## config.mk

```make
export PLATFORM = asap7
export DESIGN_NAME = gate_drive_guard
export DESIGN_NICKNAME = d
export VERILOG_FILES = /design/src/rtl/gd_pkg.sv /design/src/rtl/gd_leg.sv /design/src/rtl/gate_drive_guard.sv
export SDC_FILE = /design/constraint.sdc
export NUM_CORES = 1
export LEC_CHECK = 0
export CORE_MARGIN = 1
export CORE_UTILIZATION = 57
export CORNER = BC
export DETAILED_ROUTE_END_ITERATION = 8
export DONT_BUFFER_PORTS = 1
export PLACE_DENSITY = 0.84
export RECOVER_POWER = 100
export SLEW_MARGIN = 20
export SYNTH_ARGS = -nofsm -noshare
export SYNTH_HDL_FRONTEND = slang
export SYNTH_SLANG_ARGS = --single-unit
```

## constraint.sdc

```tcl
# times in ps, capacitances in fF
create_clock -name clk -period 255 [get_ports clk]
set_input_delay 38.25 -clock clk [delete_from_list [all_inputs] [get_ports clk]]
set_output_delay 38.25 -clock clk [all_outputs]
set_load 2 [all_outputs]
```

## src/rtl/gd_pkg.sv

```systemverilog
// Shared encodings and counter widths for the gate drive guard.
package gd_pkg;

    typedef enum logic [1:0] {
        ST_IDLE   = 2'd0,
        ST_CHARGE = 2'd1,
        ST_RUN    = 2'd2,
        ST_FAULT  = 2'd3
    } top_state_t;

    typedef enum logic [1:0] {
        LEG_LO    = 2'd0,
        LEG_DT_LH = 2'd1,
        LEG_HI    = 2'd2,
        LEG_DT_HL = 2'd3
    } leg_state_t;

    localparam int DT_CNT_W  = 8;
    localparam int CHG_CNT_W = 16;
    localparam int FLT_CNT_W = 4;

endpackage

```

## src/rtl/gd_leg.sv

```systemverilog
// Dead-time FSM for one half-bridge leg; exposes next-state gate levels so the
// top can register them together with its own state.
//   state     | meaning
//   LEG_LO    | low-side switch on
//   LEG_DT_LH | dead time, low off, waiting to turn high on
//   LEG_HI    | high-side switch on
//   LEG_DT_HL | dead time, high off, waiting to turn low on
module gd_leg
    import gd_pkg::*;
#(
    parameter int DEAD_CLKS = 12
) (
    input  logic i_clk,
    input  logic i_rst,
    input  logic i_clear,
    input  logic i_pwm_q,
    output logic o_nxt_hi,
    output logic o_nxt_lo
);

    localparam logic [DT_CNT_W-1:0] DT_LOAD = DT_CNT_W'(DEAD_CLKS - 1);

    leg_state_t          r_state, w_state_nxt;
    logic [DT_CNT_W-1:0] r_cnt, w_cnt_nxt;

    always_ff @(posedge i_clk or posedge i_rst) begin
        if (i_rst) begin
            r_state <= LEG_LO;
            r_cnt   <= '0;
        end else begin
            r_state <= w_state_nxt;
            r_cnt   <= w_cnt_nxt;
        end
    end

    always_comb begin
        w_state_nxt = r_state;
        w_cnt_nxt   = r_cnt;
        if (i_clear) begin
            w_state_nxt = LEG_LO;
            w_cnt_nxt   = '0;
        end else begin
            case (r_state)
                LEG_LO: if (i_pwm_q) begin
                    w_state_nxt = LEG_DT_LH;
                    w_cnt_nxt   = DT_LOAD;
                end
                // A reversal aborts the dead time back to the side that was on.
                LEG_DT_LH: if (!i_pwm_q) begin
                    w_state_nxt = LEG_LO;
                    w_cnt_nxt   = '0;
                end else if (r_cnt == '0) begin
                    w_state_nxt = LEG_HI;
                end else begin
                    w_cnt_nxt = r_cnt - DT_CNT_W'(1);
                end
                LEG_HI: if (!i_pwm_q) begin
                    w_state_nxt = LEG_DT_HL;
                    w_cnt_nxt   = DT_LOAD;
                end
                LEG_DT_HL: if (i_pwm_q) begin
                    w_state_nxt = LEG_HI;
                    w_cnt_nxt   = '0;
                end else if (r_cnt == '0) begin
                    w_state_nxt = LEG_LO;
                end else begin
                    w_cnt_nxt = r_cnt - DT_CNT_W'(1);
                end
                default: begin
                    w_state_nxt = LEG_LO;
                    w_cnt_nxt   = '0;
                end
            endcase
        end
    end

    assign o_nxt_hi = (w_state_nxt == LEG_HI);
    assign o_nxt_lo = (w_state_nxt == LEG_LO);

endmodule

```

## src/rtl/gate_drive_guard.sv

```systemverilog
// Two-leg gate driver sequencer: bootstrap pre-charge, dead-time insertion and
// filtered, latched fault shutdown. Every output is a flop.
//   state     | meaning
//   ST_IDLE   | power stage off, waiting for enable
//   ST_CHARGE | both low sides on to charge the bootstrap caps
//   ST_RUN    | legs follow PWM with dead time
//   ST_FAULT  | latched shutdown until cleared
module gate_drive_guard
    import gd_pkg::*;
#(
    parameter int DEAD_CLKS     = 12,
    parameter int CHARGE_CLKS   = 16,
    parameter int FLT_FILT_CLKS = 3
) (
    input  logic       clk,
    input  logic       rst,
    input  logic [1:0] pwm_in,
    input  logic       en,
    input  logic       fault_n,
    input  logic       fault_clr,
    output logic [1:0] gate_hi,
    output logic [1:0] gate_lo,
    output logic       fault,
    output logic       ready
);

    localparam logic [CHG_CNT_W-1:0] CHG_LOAD = CHG_CNT_W'(CHARGE_CLKS - 1);
    localparam logic [FLT_CNT_W-1:0] FLT_MAX  = FLT_CNT_W'(FLT_FILT_CLKS);
    localparam logic [FLT_CNT_W-1:0] FLT_M1   = FLT_CNT_W'(FLT_FILT_CLKS - 1);

    top_state_t           r_state, w_state_nxt;
    logic [CHG_CNT_W-1:0] r_chg_cnt, w_chg_cnt_nxt;
    logic [FLT_CNT_W-1:0] r_flt_cnt, w_flt_cnt_nxt;
    logic [1:0]           r_pwm_q;
    logic                 r_sync1, r_sync2;
    logic [1:0]           r_gate_hi, r_gate_lo;
    logic                 r_fault, r_ready;
    logic                 w_trip, w_flt_act, w_leg_clear;
    logic [1:0]           w_leg_hi, w_leg_lo;

    // Trip on the edge that takes the FLT_FILT_CLKS-th consecutive low sample.
    assign w_trip    = !r_sync2 && (r_flt_cnt >= FLT_M1);
    assign w_flt_act = w_trip || (r_flt_cnt == FLT_MAX);

    always_comb begin
        w_flt_cnt_nxt = r_flt_cnt;
        if (r_sync2)
            w_flt_cnt_nxt = '0;
        else if (r_flt_cnt != FLT_MAX)
            w_flt_cnt_nxt = r_flt_cnt + FLT_CNT_W'(1);
    end

    always_comb begin
        w_state_nxt   = r_state;
        w_chg_cnt_nxt = r_chg_cnt;
        case (r_state)
            ST_IDLE: if (w_trip) begin
                w_state_nxt = ST_FAULT;
            end else if (en) begin
                w_state_nxt   = ST_CHARGE;
                w_chg_cnt_nxt = CHG_LOAD;
            end
            ST_CHARGE: if (w_trip) begin
                w_state_nxt = ST_FAULT;
            end else if (!en) begin
                w_state_nxt = ST_IDLE;
            end else if (r_chg_cnt == '0) begin
                w_state_nxt = ST_RUN;
            end else begin
                w_chg_cnt_nxt = r_chg_cnt - CHG_CNT_W'(1);
            end
            ST_RUN: if (w_trip)
                w_state_nxt = ST_FAULT;
            else if (!en)
                w_state_nxt = ST_IDLE;
            ST_FAULT: if (fault_clr && !w_flt_act)
                w_state_nxt = ST_IDLE;
            default: w_state_nxt = ST_IDLE;
        endcase
    end

    // Legs sit in LO on both sides of any non-RUN interval, so RUN starts from LO.
    assign w_leg_clear = (r_state != ST_RUN) || (w_state_nxt != ST_RUN);

    for (genvar g = 0; g < 2; g++) begin : g_leg
        gd_leg #(.DEAD_CLKS(DEAD_CLKS)) u_leg (
            .i_clk    (clk),
            .i_rst    (rst),
            .i_clear  (w_leg_clear),
            .i_pwm_q  (r_pwm_q[g]),
            .o_nxt_hi (w_leg_hi[g]),
            .o_nxt_lo (w_leg_lo[g])
        );
    end

    always_ff @(posedge clk or posedge rst) begin
        if (rst) begin
            r_state   <= ST_IDLE;
            r_chg_cnt <= '0;
            r_flt_cnt <= '0;
            r_pwm_q   <= '0;
            r_sync1   <= 1'b1;
            r_sync2   <= 1'b1;
            r_gate_hi <= '0;
            r_gate_lo <= '0;
            r_fault   <= 1'b0;
            r_ready   <= 1'b0;
        end else begin
            r_state   <= w_state_nxt;
            r_chg_cnt <= w_chg_cnt_nxt;
            r_flt_cnt <= w_flt_cnt_nxt;
            r_pwm_q   <= pwm_in;
            r_sync1   <= fault_n;
            r_sync2   <= r_sync1;
            r_gate_hi <= (w_state_nxt == ST_RUN) ? w_leg_hi : 2'b00;
            r_gate_lo <= (w_state_nxt == ST_CHARGE) ? 2'b11 :
                         (w_state_nxt == ST_RUN)    ? w_leg_lo : 2'b00;
            r_fault   <= (w_state_nxt == ST_FAULT);
            r_ready   <= (w_state_nxt == ST_RUN);
        end
    end

    assign gate_hi = r_gate_hi;
    assign gate_lo = r_gate_lo;
    assign fault   = r_fault;
    assign ready   = r_ready;

endmodule

```

== Word level (Yosys, flattened, before mapping) ==
Cells that the tools add are included.

* $add $sub $neg: 4
* $lt $le $gt $ge: 1
* Eq/ne operators: 27
* Multiplexer cells: 50
* Reductions and logical operators: 19

{| class="wikitable"
|+ Operators by type and width
! cell !! number
|-
| two-way mux 8 bit || 12
|-
| two-way mux 16 bit || 5
|-
| one-hot mux 8 bit (4 select lines) || 2
|-
| two-way mux 2 bit || 25
|-
| one-hot mux 16 bit (2 select lines) || 1
|-
| one-hot mux 2 bit (4 select lines) || 3
|-
| == test 2 bit (second input constant) || 10
|-
| zero test 16 bit || 1
|-
| zero test 8 bit || 2
|-
| subtractor 16 x 1 -> 16 bit (second input constant) || 1
|-
| subtractor 8 x 1 -> 8 bit (second input constant) || 2
|-
| != test 2 bit (second input constant) || 7
|-
| zero test 2 bit || 5
|-
| == test 2 x 1 -> 1 bit (second input constant) || 4
|-
| two-way mux 4 bit || 2
|-
| != test 3 x 2 -> 1 bit (second input constant) || 2
|-
| != test 3 bit (second input constant) || 2
|-
| AND reduction 6 bit || 1
|-
| adder 4 x 1 -> 4 bit (second input constant) || 1
|-
| == test 4 x 2 -> 1 bit (second input constant) || 1
|-
| greater-or-equal comparator 4 x 2 -> 1 bit (second input constant) || 1
|-
| != test 4 x 2 -> 1 bit (second input constant) || 1
|-
| AND reduction 2 bit || 2
|-
| nonzero test 2 bit || 2
|-
| 3 further kinds || 6
|}

* Register bits after elaboration: 52
* Input port bits: 7
* Output and inout port bits: 6
* Logic and storage cells: 115

== Depth between registers and ports, before layout ==
Gate-level depths: netlist of the first run.

* Depth after elaboration: 13
* Gate-level depth with buffers: 7
* Gate-level depth less buffers: 6

== By module ==
A second synthesis of the first run with hierarchy kept.

* Cells, all modules: 306
* Area, all modules: 42.924 sq um

{| class="wikitable"
|+ Modules (own cells, without submodules)
! module !! instances !! cells each !! area an instance (sq um) !! seq. area each (sq um)
|-
| gate_drive_guard || 1 || 176 || 25.165 || 12.131
|-
| gd_leg || 2 || 65 || 8.879 || 3.791
|}

== Worst setup path after synthesis of the first run ==
OpenSTA, ideal clock, no wires.

* Path kind: register -> register
* Start point: register r_chg_cnt[6]
* End point: register r_chg_cnt[10]
* Setup time: 15.6 ps
* Data arrival time: 179.8 ps
* Required time: 239.4 ps
* Setup slack: 59.6 ps
* Stages on the path, launching flop included: 7
* Buffers on the path: 1
* Clock period less this slack: 195.4 ps
* Cells stage by stage: DFFASRHQNx1 -> AND5x2 -> NAND2x2 -> OR3x2 -> BUFx6f -> OA211x2 -> OAI22x1

* Longest elaborated chain between the ends: 5
* Elaborated cells between the ends (all ways): 8
* Those cells by class: add/sub (1); eq/ne (1); mux (4); reduce/logical (2)

{| class="wikitable"
|+ RTL lines
! element !! RTL line !! text
|-
| start, declared || gate_drive_guard.sv:32 || <nowiki>logic [CHG_CNT_W-1:0] r_chg_cnt, w_chg_cnt_nxt;</nowiki>
|-
| start signal, assigned || gate_drive_guard.sv:110 || <nowiki>r_chg_cnt <= w_chg_cnt_nxt;</nowiki>
|-
| subtractor 16 x 1 -> 16 bit || gate_drive_guard.sv:70 || <nowiki>w_chg_cnt_nxt = r_chg_cnt - CHG_CNT_W'(1);</nowiki>
|-
| two-way mux 16 bit || gate_drive_guard.sv:67 || <nowiki>end else if (r_chg_cnt == '0) begin</nowiki>
|-
| two-way mux 16 bit || gate_drive_guard.sv:65 || <nowiki>end else if (!en) begin</nowiki>
|-
| two-way mux 16 bit || gate_drive_guard.sv:63 || <nowiki>ST_CHARGE: if (w_trip) begin</nowiki>
|-
| one-hot mux 16 bit (2 select lines) || gate_drive_guard.sv:56 || <nowiki>case (r_state)</nowiki>
|}

Several ways; a longest one is shown, not always the timed one. The select of a mux whose other input is x is not followed.
A chain may end at the register's enable or synchronous reset.

== Worst setup path in the final report of the first run ==
* Start point: register r_chg_cnt[4]
* End point: register r_chg_cnt[10]

The elaborated chain is that of the path after synthesis.

==> results.py, run 1 <==
metrics = {
    "outcome": {
        "status": "finished, final reports clean",
    },
    "detailed_routing": {
        "ant_nets": 0,
        "num_vias": 2851,
        "viasPerCell": 6.69,
        "detail_route.wl_per_cell_um": 1.54,
        "dr.pass1.iters": 4,
        "drt-initial-drc-count": 40,
        "drc": 0,
        "drt-total-wl_um": 654,
    },
    "clocking": {
        "cts_buffer_depth": 2,
        "cts-buffers-inserted": 5,
        "clkSinkCount": 52,
        "cts_max_level": 2,
        "ctsRootBufferMaster": "BUFx2",
        "clk_latency_ps": 43,
        "cts_resized": 0,
        "cts_tree": "done",
        "clkTransAtPathRegs_ps": 33,
    },
    "critical_path": {
        "worstSetupEndpointType": "register",
        "cp_cell_sequence": "AND5x1 -> NAND2x1 -> OR3x1 -> OA211x2 -> OAI22x1",
        "r2r_cells": 5,
        "cpPeakStageDelay_ps": 56,
        "worstSetupStartpointType": "register",
        "worstPathArrival_ps": 255,
        "cp_max_fo": 13,
        "path_depth": 5,
        "cpMaxStageDelayCell": "DFFASRHQNx1",
        "crit_type": "reg2reg",
        "crit_family": "simple AND/OR/NAND/NOR gates",
        "critPathRequiredTime_ps": 284,
        "path_buf_inv": 0,
    },
    "die": {
        "core-area_um2": 75.1,
        "dieArea_um2": 116,
        "start_util_pct": 58.1,
        "die_x_um": 10.8,
        "io_pins": 13,
        "rows": 32,
        "die_h_um": 10.8,
    },
    "logic_synthesis": {
        "post_synth_num_cell_types": 38,
        "synth_area_leaders": "DFFASRHQNx1 45%, NAND2x1 5.0%, OA211x2 4.5%",
        "ys_seq_area_share_pct": 45.2,
        "synth_top_area_cell": "DFFASRHQNx1",
        "syn_avg_cell_area_um2": 0.144,
        "async_flop_share_pct": 100,
        "ys_ff_latch": 52,
        "syn_inst": 303,
        "synth_warnings": 1,
        "synth_top_area_share_pct": 45.2,
        "yosys_most_used_dff": "DFFASRHQNx1",
        "syn_area_um2": 43.7,
    },
    "pwr": {
        "cell_internal_pwr_w": 0.000480,
        "p_switching_w": 0.000346,
        "powerDensity_mw_per_mm2": 17200,
        "total_power_w": 0.000826,
        "leakagePower_nw": 22.5,
        "p_sw_share_pct": 41.9,
        "peakVddDrop_v": 0.00459,
        "p_comb_share_pct": 42.6,
        "clock_power_share_pct": 19.3,
        "p_seq_share_pct": 38.0,
    },
    "sta": {
        "finalHoldViolCount": 0,
        "fin_setup_tns_ps": 0,
        "fmax_mhz": 4410,
        "worst_pin_slew_ps": 107,
        "finalClockSkew_ps": 4.98,
        "report.final.slew_viol_count": 0,
        "rsz0062_at_grt": "false",
        "finalCriticalPeriod_ps": 227,
        "slew_headroom_pct": 66.5,
        "finalCritPeriodShare_pct": 89.0,
        "finalSetupViolCount": 0,
    },
    "global_route": {
        "grt_pass1_vias": 2410,
        "grt_remaining_overflow": 0,
        "grt_usage_pct": 7.21,
        "grt_pass1_wl_um": 1080,
        "busiest_layer": "M2",
        "use_m4_pct": 1.97,
        "grt_use_m3_pct": 14.1,
        "grt_start_max_net_pins": 21,
        "grt.m2_usage_pct": 17.8,
    },
    "final_layout": {
        "multi_input_area_um2": 20.8,
        "seqCellArea_um2": 19.7,
        "fin_nets": 368,
        "fill_cells": 410,
        "drive_gt1_share_pct": 24.9,
        "diodes": 0,
        "fin_util_pct": 64.1,
        "syn_to_final_growth_pct": 10.3,
    },
    "worst_hold_path": {
        "hp-class": "in2async",
    },
    "place": {
        "routabilityCongestion": 0.560,
        "dp_hpwl_um": 482,
        "numPortBuffers": 0,
    },
    "run": {
        "drv_cap": 0,
    },
}
-- state kept, by name, summed over array words and instances, names as in the netlist --
signal and flops:
r_sync2 1, r_chg_cnt 16, g_leg.u_leg.r_state 4, r_flt_cnt 4, gate_hi 2, fault 1
r_pwm_q 2, ready 1, gate_lo 2, g_leg.u_leg.r_cnt 16, r_sync1 1, r_state 2
-- routing by layer --
layer / wire length (um) / share of wire [%] / vias up
M7: 0 / 0 / -
M2: 261 / 40 / 1568
M5: 11 / 1.7 / 0
M1: - / - / 1105
M3: 323 / 49 / 165
M4: 58 / 8.9 / 13
M6: 0 / 0 / 0
-- cells by family after synthesis --
logic type	synth area share (%)
AND/OR/NAND/NOR	23.6
buffers and inverters	6.45
AO/OA/AOI/OAI	23.2
flip-flops	45.2
XOR/XNOR	1.47
other	0.100
-- synth_stat cells, drive strengths merged (2+ instances only) --
master and count:
DFFASRHQN 52, INV 42, NAND2 26, AND2 21, AND3 18, AO21 17
OA211 17, OA21 15, AND4 12, NOR2 12, BUF 11, OAI21 11
OR3 10, AOI21 8, OAI22 4, AO31 3, OR2 3, OR4 3
XNOR2 3, AND5 2, AO221 2, AOI211 2, OA22 2
-- placed cells by master, fill, tap and decap left out, types with 2 or more instances in the layout --
cell / instances
OA21x2: 15
BUFx2: 14
AO221x1: 2
AND2x2: 21
TIEHIx1: 52
AND5x1: 2
DFFASRHQNx1: 52
OA211x2: 17
AOI21x1: 8
OR3x1: 10
OAI22x1: 4
AND3x4: 2
BUFx8: 2
OAI21x1: 11
OA22x2: 2
OR4x1: 3
AO21x1: 17
AND4x2: 2
INVx1: 42
AO31x2: 3
NOR2x1: 12
AND3x1: 16
AOI211x1: 2
OR2x2: 3
XNOR2x2: 3
NAND2x1: 26
BUFx3: 2
AND4x1: 10
-- through the flow --
stage | setup WS (ps) | hold slack (ps) | std cells | instance area, um2
floorplan | 59.6 | 28.3 | 354 | 45.9
global placement | 57.4 | 28.3 | 412 | 47.2
detailed placement | 56.2 | 28.3 | 412 | 47.2
CTS | 51.3 | 2.04 | 426 | 48.4
global route | 23.9 | 0.0882 | 426 | 48.1
finish | 28.1 | 1.32 | 426 | 48.1
-- path summary, 6_finish.rpt --
kind | slack (ps) | to | from
max | 28 | r_chg_cnt[10] | r_chg_cnt[4]
min | 1 | gate_lo[1] | rst
max reg2reg | 28 | r_chg_cnt[10] | r_chg_cnt[4]
min reg2reg | 32 | r_sync2 | r_sync1
max in group asynchronous | 171 | r_sync2 | rst
min in group clk | 3 | r_sync1 | fault_n
-- cell type report --
cell class	count	share of cell area (%)
repair buffers	11	1.73
tie cells	52	4.72
inverters	42	3.82
well taps	64	3.88
clock buffers	7	1.48
multi-input cells	197	43.3
flip-flops and latches	52	40.9
clock inverters	1	0.151
-- worst reg2reg max path: cells and delay by family, from the launching register on --
kind | cells | stage delay, ps
simple gates | 3 | 104
compound gates | 2 | 54
flops | 1 | 56
-- power groups by stage --
stage               Sequential (W)  Combinational (W)  Clock, W
detailed placement        0.000322           0.000353         0
global placement          0.000321           0.000351         0
floorplan                 0.000304           0.000351         0
finish                    0.000314           0.000352  0.000160
global route              0.000318           0.000367  0.000170
CTS                       0.000315           0.000356  0.000163
-- what timing repair did --
item | CTS | global route
hold endpoints to repair | 3 | 0
setup endpoints to repair | 0 | 0
hold buffers | 6 | 0
setup buffers | 0 | 0
Note: power is estimated with default switching activity, not from simulation.
==> inputs of run 2 (changes only) <==
--- a/config.mk
+++ b/config.mk
@@ -6,4 +6,5 @@
 export NUM_CORES = 1
 export LEC_CHECK = 0
+export CAP_MARGIN = 10
 export CORE_MARGIN = 1
 export CORE_UTILIZATION = 57
@@ -11,4 +12,5 @@
 export DETAILED_ROUTE_END_ITERATION = 8
 export DONT_BUFFER_PORTS = 1
+export GPL_ROUTABILITY_DRIVEN = 0
 export PLACE_DENSITY = 0.84
 export RECOVER_POWER = 100
==> constraint.sdc (replaced) <==
# times in ps, capacitances in fF
create_clock -name clk -period 255 [get_ports clk]
set_input_delay 25.5 -clock clk [delete_from_list [all_inputs] [get_ports clk]]
set_output_delay 25.5 -clock clk [all_outputs]
set_load 2 [all_outputs]
==> results.py, run 2 (same netlist as run 1, synthesis figures left out) <==
metrics = {
    "final_layout": {
        "fin_nets": 376,
        "final_cell_mix": "52 x DFFASRHQNx1, 52 x TIEHIx1, 42 x INVx1",
        "fin_area_um2": 48.6,
        "syn_to_final_growth_pct": 11.4,
        "drive_gt1_share_pct": 26.5,
        "diodes": 0,
        "stdcell_count": 434,
        "fill_cells": 381,
        "top_regs": "g_leg.u_leg.r_cnt x16, r_chg_cnt x16",
    },
    "place": {
        "dpl_cell_area_um2": 47.3,
        "dp_hpwl_um": 513,
        "numPortBuffers": 0,
        "post-place-ws_ps": 54.2,
        "dp.cells": 413,
    },
    "die": {
        "start_util_pct": 58.1,
        "core-area_um2": 75.1,
        "dieArea_um2": 116,
        "rows": 32,
        "die_x_um": 10.8,
        "io_pins": 13,
        "die_h_um": 10.8,
    },
    "detailed_routing": {
        "top_layer_used": "M5",
        "viasPerCell": 6.63,
        "drt-initial-drc-count": 76,
        "detail_route.wl_per_cell_um": 1.60,
        "dr.pass1.iters": 4,
        "ant_nets": 0,
        "wl_m2_um": 259,
        "wl_m4_um": 67,
        "drt-total-wl_um": 695,
        "drc": 0,
        "num_vias": 2879,
        "route.m3.wl_um": 356,
    },
    "clocking": {
        "cts_setup_buffers": 0,
        "clk_latency_ps": 43,
        "cts_max_level": 2,
        "cts_buffer_depth": 2,
        "cts_tree": "done",
        "ctsRootBufferMaster": "BUFx2",
        "clkSinkCount": 52,
        "clkTransAtPathRegs_ps": 35,
        "cts-buffers-inserted": 5,
    },
    "critical_path": {
        "reg2reg_to": "r_chg_cnt[10]",
        "crit-reg2reg-launch": "r_chg_cnt[0]",
        "cp_max_fo": 13,
        "r2r_cells": 5,
        "worstPathArrival_ps": 258,
        "crit_type": "reg2reg",
        "worstSetupEndpointType": "register",
        "r2r_slack_ps": 29,
        "worstSetupStartpointType": "register",
        "critPathRequiredTime_ps": 287,
    },
    "global_route": {
        "grt_pass1_wl_um": 1100,
        "grt_remaining_overflow": 0,
        "grt_start_max_net_pins": 22,
        "grt_pass1_vias": 2472,
        "grt_usage_pct": 7.42,
    },
    "worst_hold_path": {
        "hold_path_end": "fault",
        "worstHoldPathCells": 3,
        "hp-class": "in2reg",
        "hold_start": "fault_clr",
    },
    "sta": {
        "finalHoldViolCount": 0,
        "slew_headroom_pct": 58.5,
        "rsz0062_at_grt": "false",
        "finalCritPeriodShare_pct": 88.7,
        "finalClockSkew_ps": 4.15,
        "fmax_mhz": 4420,
        "fin_setup_tns_ps": 0,
        "finalSetupViolCount": 0,
        "worst_pin_slew_ps": 133,
        "finalCriticalPeriod_ps": 226,
        "report.final.slew_viol_count": 0,
        "setup_slack_ps": 28.9,
        "fin_hold_ws_ps": 5.98,
    },
    "outcome": {
        "status": "finished, final reports clean",
    },
    "pwr": {
        "leakagePower_nw": 22.8,
        "powerDensity_mw_per_mm2": 17100,
        "peakVddDrop_v": 0.00492,
    },
    "run": {
        "drv_cap": 0,
    },
}
==> run 2: changes by cell type in the layout (fill, tap and decap cells not counted) <==
cell	before	now
AND3x1	16	17
AND3x4	2	1
BUFx12	0	1
BUFx2	14	22
BUFx8	2	0
INVx4	0	1
NAND2x1	26	25
NAND2x2	0	1
==> run 2: repair_timing <==
| item | CTS | global route |
|---|---|---|
| hold buffers | 10 | 3 |
| endpoints found under the setup margin | 0 | 0 |
| resized for setup | 0 | 0 |
| endpoints found under the hold margin | 17 | 3 |
==> run 2: per-stage QoR <==
step,utilization [%],power [W]
floorplan,-,0.000655
global placement,63.0,0.000673
detailed placement,63.0,0.000677
CTS,65.0,0.000837
global route,64.8,0.000859
finish,64.8,0.000830
==> run 2: power breakdown <==
group	total, W	internal, W	switching, W
combinational	0.000356	0.000153	0.000202
sequential	0.000315	0.000264	0.0000504
clock	0.000160	0.0000589	0.000101
total	0.000830	0.000477	0.000354
==> run 2: layout make-up <==
class | instances | area [um2] | share of cell area, %
Timing Repair Buffer | 19 | 1.41 | 2.91
Tie cell | 52 | 2.27 | 4.68
Multi-Input combinational cell | 197 | 20.8 | 42.7
Tap cell | 64 | 1.87 | 3.84
Inverter | 42 | 1.84 | 3.78
Clock buffer | 6 | 0.598 | 1.23
Sequential cell | 52 | 19.7 | 40.5
Clock inverter | 2 | 0.160 | 0.330
==> run 2: metal layers <==
layer	vias to the layer above	track usage, %
M7	-	0
M6	0	0
M5	0	1.75
M4	11	1.90
M3	158	15.2
M2	1589	17.5
M1	1121	-
==> run 2: critical path: stages (launching register included) <==
cell and delay [ps]:
DFFASRHQNx1 64, AND3x1 37, NAND2x2 14, OR3x1 45, OA211x2 43, OAI22x1 10
==> run 2: worst max path at each step <==
stage | start | end | slack (ps) | cells after the start
after CTS | r_chg_cnt[4] | r_chg_cnt[10] | 50 | 5
after global routing | r_chg_cnt[0] | r_chg_cnt[4] | 26 | 5
final | r_chg_cnt[0] | r_chg_cnt[10] | 29 | 5
after global placement | r_state[0] | gate_lo[0] | 58 | 5
after floorplan | r_chg_cnt[6] | r_chg_cnt[10] | 60 | 6
after detailed placement | r_chg_cnt[6] | r_chg_cnt[10] | 54 | 5
==> inputs of run 3 (changes only) <==
- CELL_PAD_IN_SITES_DETAIL_PLACEMENT: default -> 0
- CELL_PAD_IN_SITES_GLOBAL_PLACEMENT: default -> 2
- CORE_UTILIZATION: 57 -> 44
- PLACE_DENSITY: 0.84 -> 0.91
==> results.py, run 3 (same netlist as run 1, synthesis figures left out) <==
metrics = {
    "clocking": {
        "clkSinkCount": 52,
        "cts_tree": "done",
        "clkTransAtPathRegs_ps": 38,
        "clk_latency_ps": 46,
        "cts_buffer_depth": 2,
        "ctsRootBufferMaster": "BUFx2",
        "cts_max_level": 2,
        "cts-buffers-inserted": 5,
        "cts_resized": 0,
    },
    "global_route": {
        "grt_pass1_vias": 2590,
        "grt_pass1_wl_um": 1160,
        "grt_remaining_overflow": 0,
        "grt_usage_pct": 6.29,
        "grt_start_max_net_pins": 27,
    },
    "sta": {
        "finalHoldViolCount": 0,
        "rsz0062_at_grt": "false",
        "worst_pin_slew_ps": 92.5,
        "slew_headroom_pct": 71.1,
        "finalSetupViolCount": 0,
        "finalCritPeriodShare_pct": 87.0,
        "report.final.slew_viol_count": 0,
        "setup_slack_ps": 33.1,
        "fmax_mhz": 4510,
        "finalCriticalPeriod_ps": 222,
        "finalClockSkew_ps": 5.30,
        "fin_setup_tns_ps": 0,
        "fin_hold_ws_ps": 4.73,
    },
    "critical_path": {
        "reg2reg_to": "r_chg_cnt[10]",
        "r2r_cells": 5,
        "r2r_slack_ps": 33,
        "crit-reg2reg-launch": "r_chg_cnt[0]",
        "crit_type": "reg2reg",
        "path_buf_inv": 0,
        "critPathRequiredTime_ps": 286,
        "cp_cell_sequence": "AND3x1 -> NAND2x1 -> OR3x2 -> OA211x2 -> OAI22x1",
        "cpPeakStageDelay_ps": 64,
        "worstSetupStartpointType": "register",
        "cp_max_fo": 13,
        "cpMaxStageDelayCell": "DFFASRHQNx1",
        "crit_family": "simple AND/OR/NAND/NOR gates",
        "worstPathArrival_ps": 253,
        "worstSetupEndpointType": "register",
    },
    "final_layout": {
        "diodes": 0,
        "fin_nets": 376,
        "multi_input_area_um2": 20.9,
        "drive_gt1_share_pct": 26.8,
        "syn_to_final_growth_pct": 12.5,
        "seqCellArea_um2": 19.7,
        "top_regs": "g_leg.u_leg.r_cnt x16, r_chg_cnt x16",
        "fin_area_um2": 49.1,
        "fill_cells": 511,
        "final_cell_mix": "52 x DFFASRHQNx1, 52 x TIEHIx1, 42 x INVx1",
    },
    "worst_hold_path": {
        "hold_start": "fault_clr",
        "hold_path_end": "fault",
        "hp-class": "in2reg",
        "worstHoldPathCells": 3,
    },
    "run": {
        "drv_cap": 0,
    },
    "pwr": {
        "leakagePower_nw": 22.7,
        "clock_power_share_pct": 18.8,
        "p_switching_w": 0.000363,
        "p_seq_share_pct": 38.6,
        "peakVddDrop_v": 0.00448,
        "p_comb_share_pct": 42.6,
        "p_sw_share_pct": 44.2,
        "cell_internal_pwr_w": 0.000458,
        "powerDensity_mw_per_mm2": 16700,
    },
    "die": {
        "die_x_um": 12.0,
        "start_util_pct": 45.4,
        "core-area_um2": 96.1,
        "die_h_um": 12.0,
        "io_pins": 13,
        "rows": 36,
        "dieArea_um2": 143,
    },
    "detailed_routing": {
        "detail_route.wl_per_cell_um": 1.58,
        "top_layer_used": "M5",
        "num_vias": 2828,
        "route.m3.wl_um": 333,
        "drt-initial-drc-count": 94,
        "drc": 0,
        "dr.pass1.iters": 3,
        "wl_m4_um": 52,
        "viasPerCell": 6.40,
        "wl_m2_um": 303,
        "drt-total-wl_um": 699,
        "ant_nets": 0,
    },
    "place": {
        "post-place-ws_ps": 52.3,
        "numPortBuffers": 0,
        "dpl_cell_area_um2": 47.3,
        "dp_hpwl_um": 498,
    },
    "outcome": {
        "status": "finished, final reports clean",
    },
}
[run 3: worst register-to-register path, stage delays in order, from the launching register on]
cell	delay (ps)
DFFASRHQNx1	64
AND3x1	36
NAND2x1	20
OR3x2	41
OA211x2	38
OAI22x1	10
[run 3: what timing repair did]
action	CTS	global route
hold buffers	16	0
setup buffers	0	0
hold endpoints to repair	16	0
endpoints found under the setup margin	0	0
[run 3: layout make-up]
type / instances / area share [%]
Clock buffer: 5 / 0.742
Clock inverter: 3 / 1.07
Inverter: 42 / 3.74
Multi-Input combinational cell: 197 / 42.6
Sequential cell: 52 / 40.1
Tap cell: 72 / 4.27
Tie cell: 52 / 4.63
Timing Repair Buffer: 19 / 2.85
[run 3: metal layers]
| layer | GRT usage, % | vias up |
|---|---|---|
| M1 | - | 1121 |
| M5 | 1.40 | 0 |
| M3 | 12.4 | 95 |
| M2 | 15.1 | 1603 |
| M7 | 0 | - |
| M6 | 0 | 0 |
| M4 | 1.96 | 9 |
[run 3: power groups by stage]
stage	Sequential, W	Combinational (W)	Clock [W]
final	0.000317	0.000350	0.000154
after global routing	0.000321	0.000368	0.000163
after CTS	0.000318	0.000354	0.000157
after detailed placement	0.000324	0.000348	0
after global placement	0.000325	0.000348	0
after floorplan	0.000304	0.000351	0
[run 3: metrics by stage]
step,util [%],power [W],cells
after global routing,51.1,0.000852,442
after CTS,51.4,0.000828,442
after detailed placement,49.2,0.000672,418
final,51.1,0.000821,442
after floorplan,-,0.000655,354
after global placement,49.2,0.000673,418
[run 3: worst max path at each step]
stage | cells after the start | endpoint | start
after floorplan | 6 | r_chg_cnt[10] | r_chg_cnt[6]
after global placement | 5 | r_chg_cnt[10] | r_chg_cnt[6]
after detailed placement | 5 | r_chg_cnt[10] | r_chg_cnt[6]
after CTS | 5 | r_chg_cnt[4] | r_chg_cnt[6]
after global routing | 5 | r_chg_cnt[10] | r_chg_cnt[0]
final | 5 | r_chg_cnt[10] | r_chg_cnt[0]
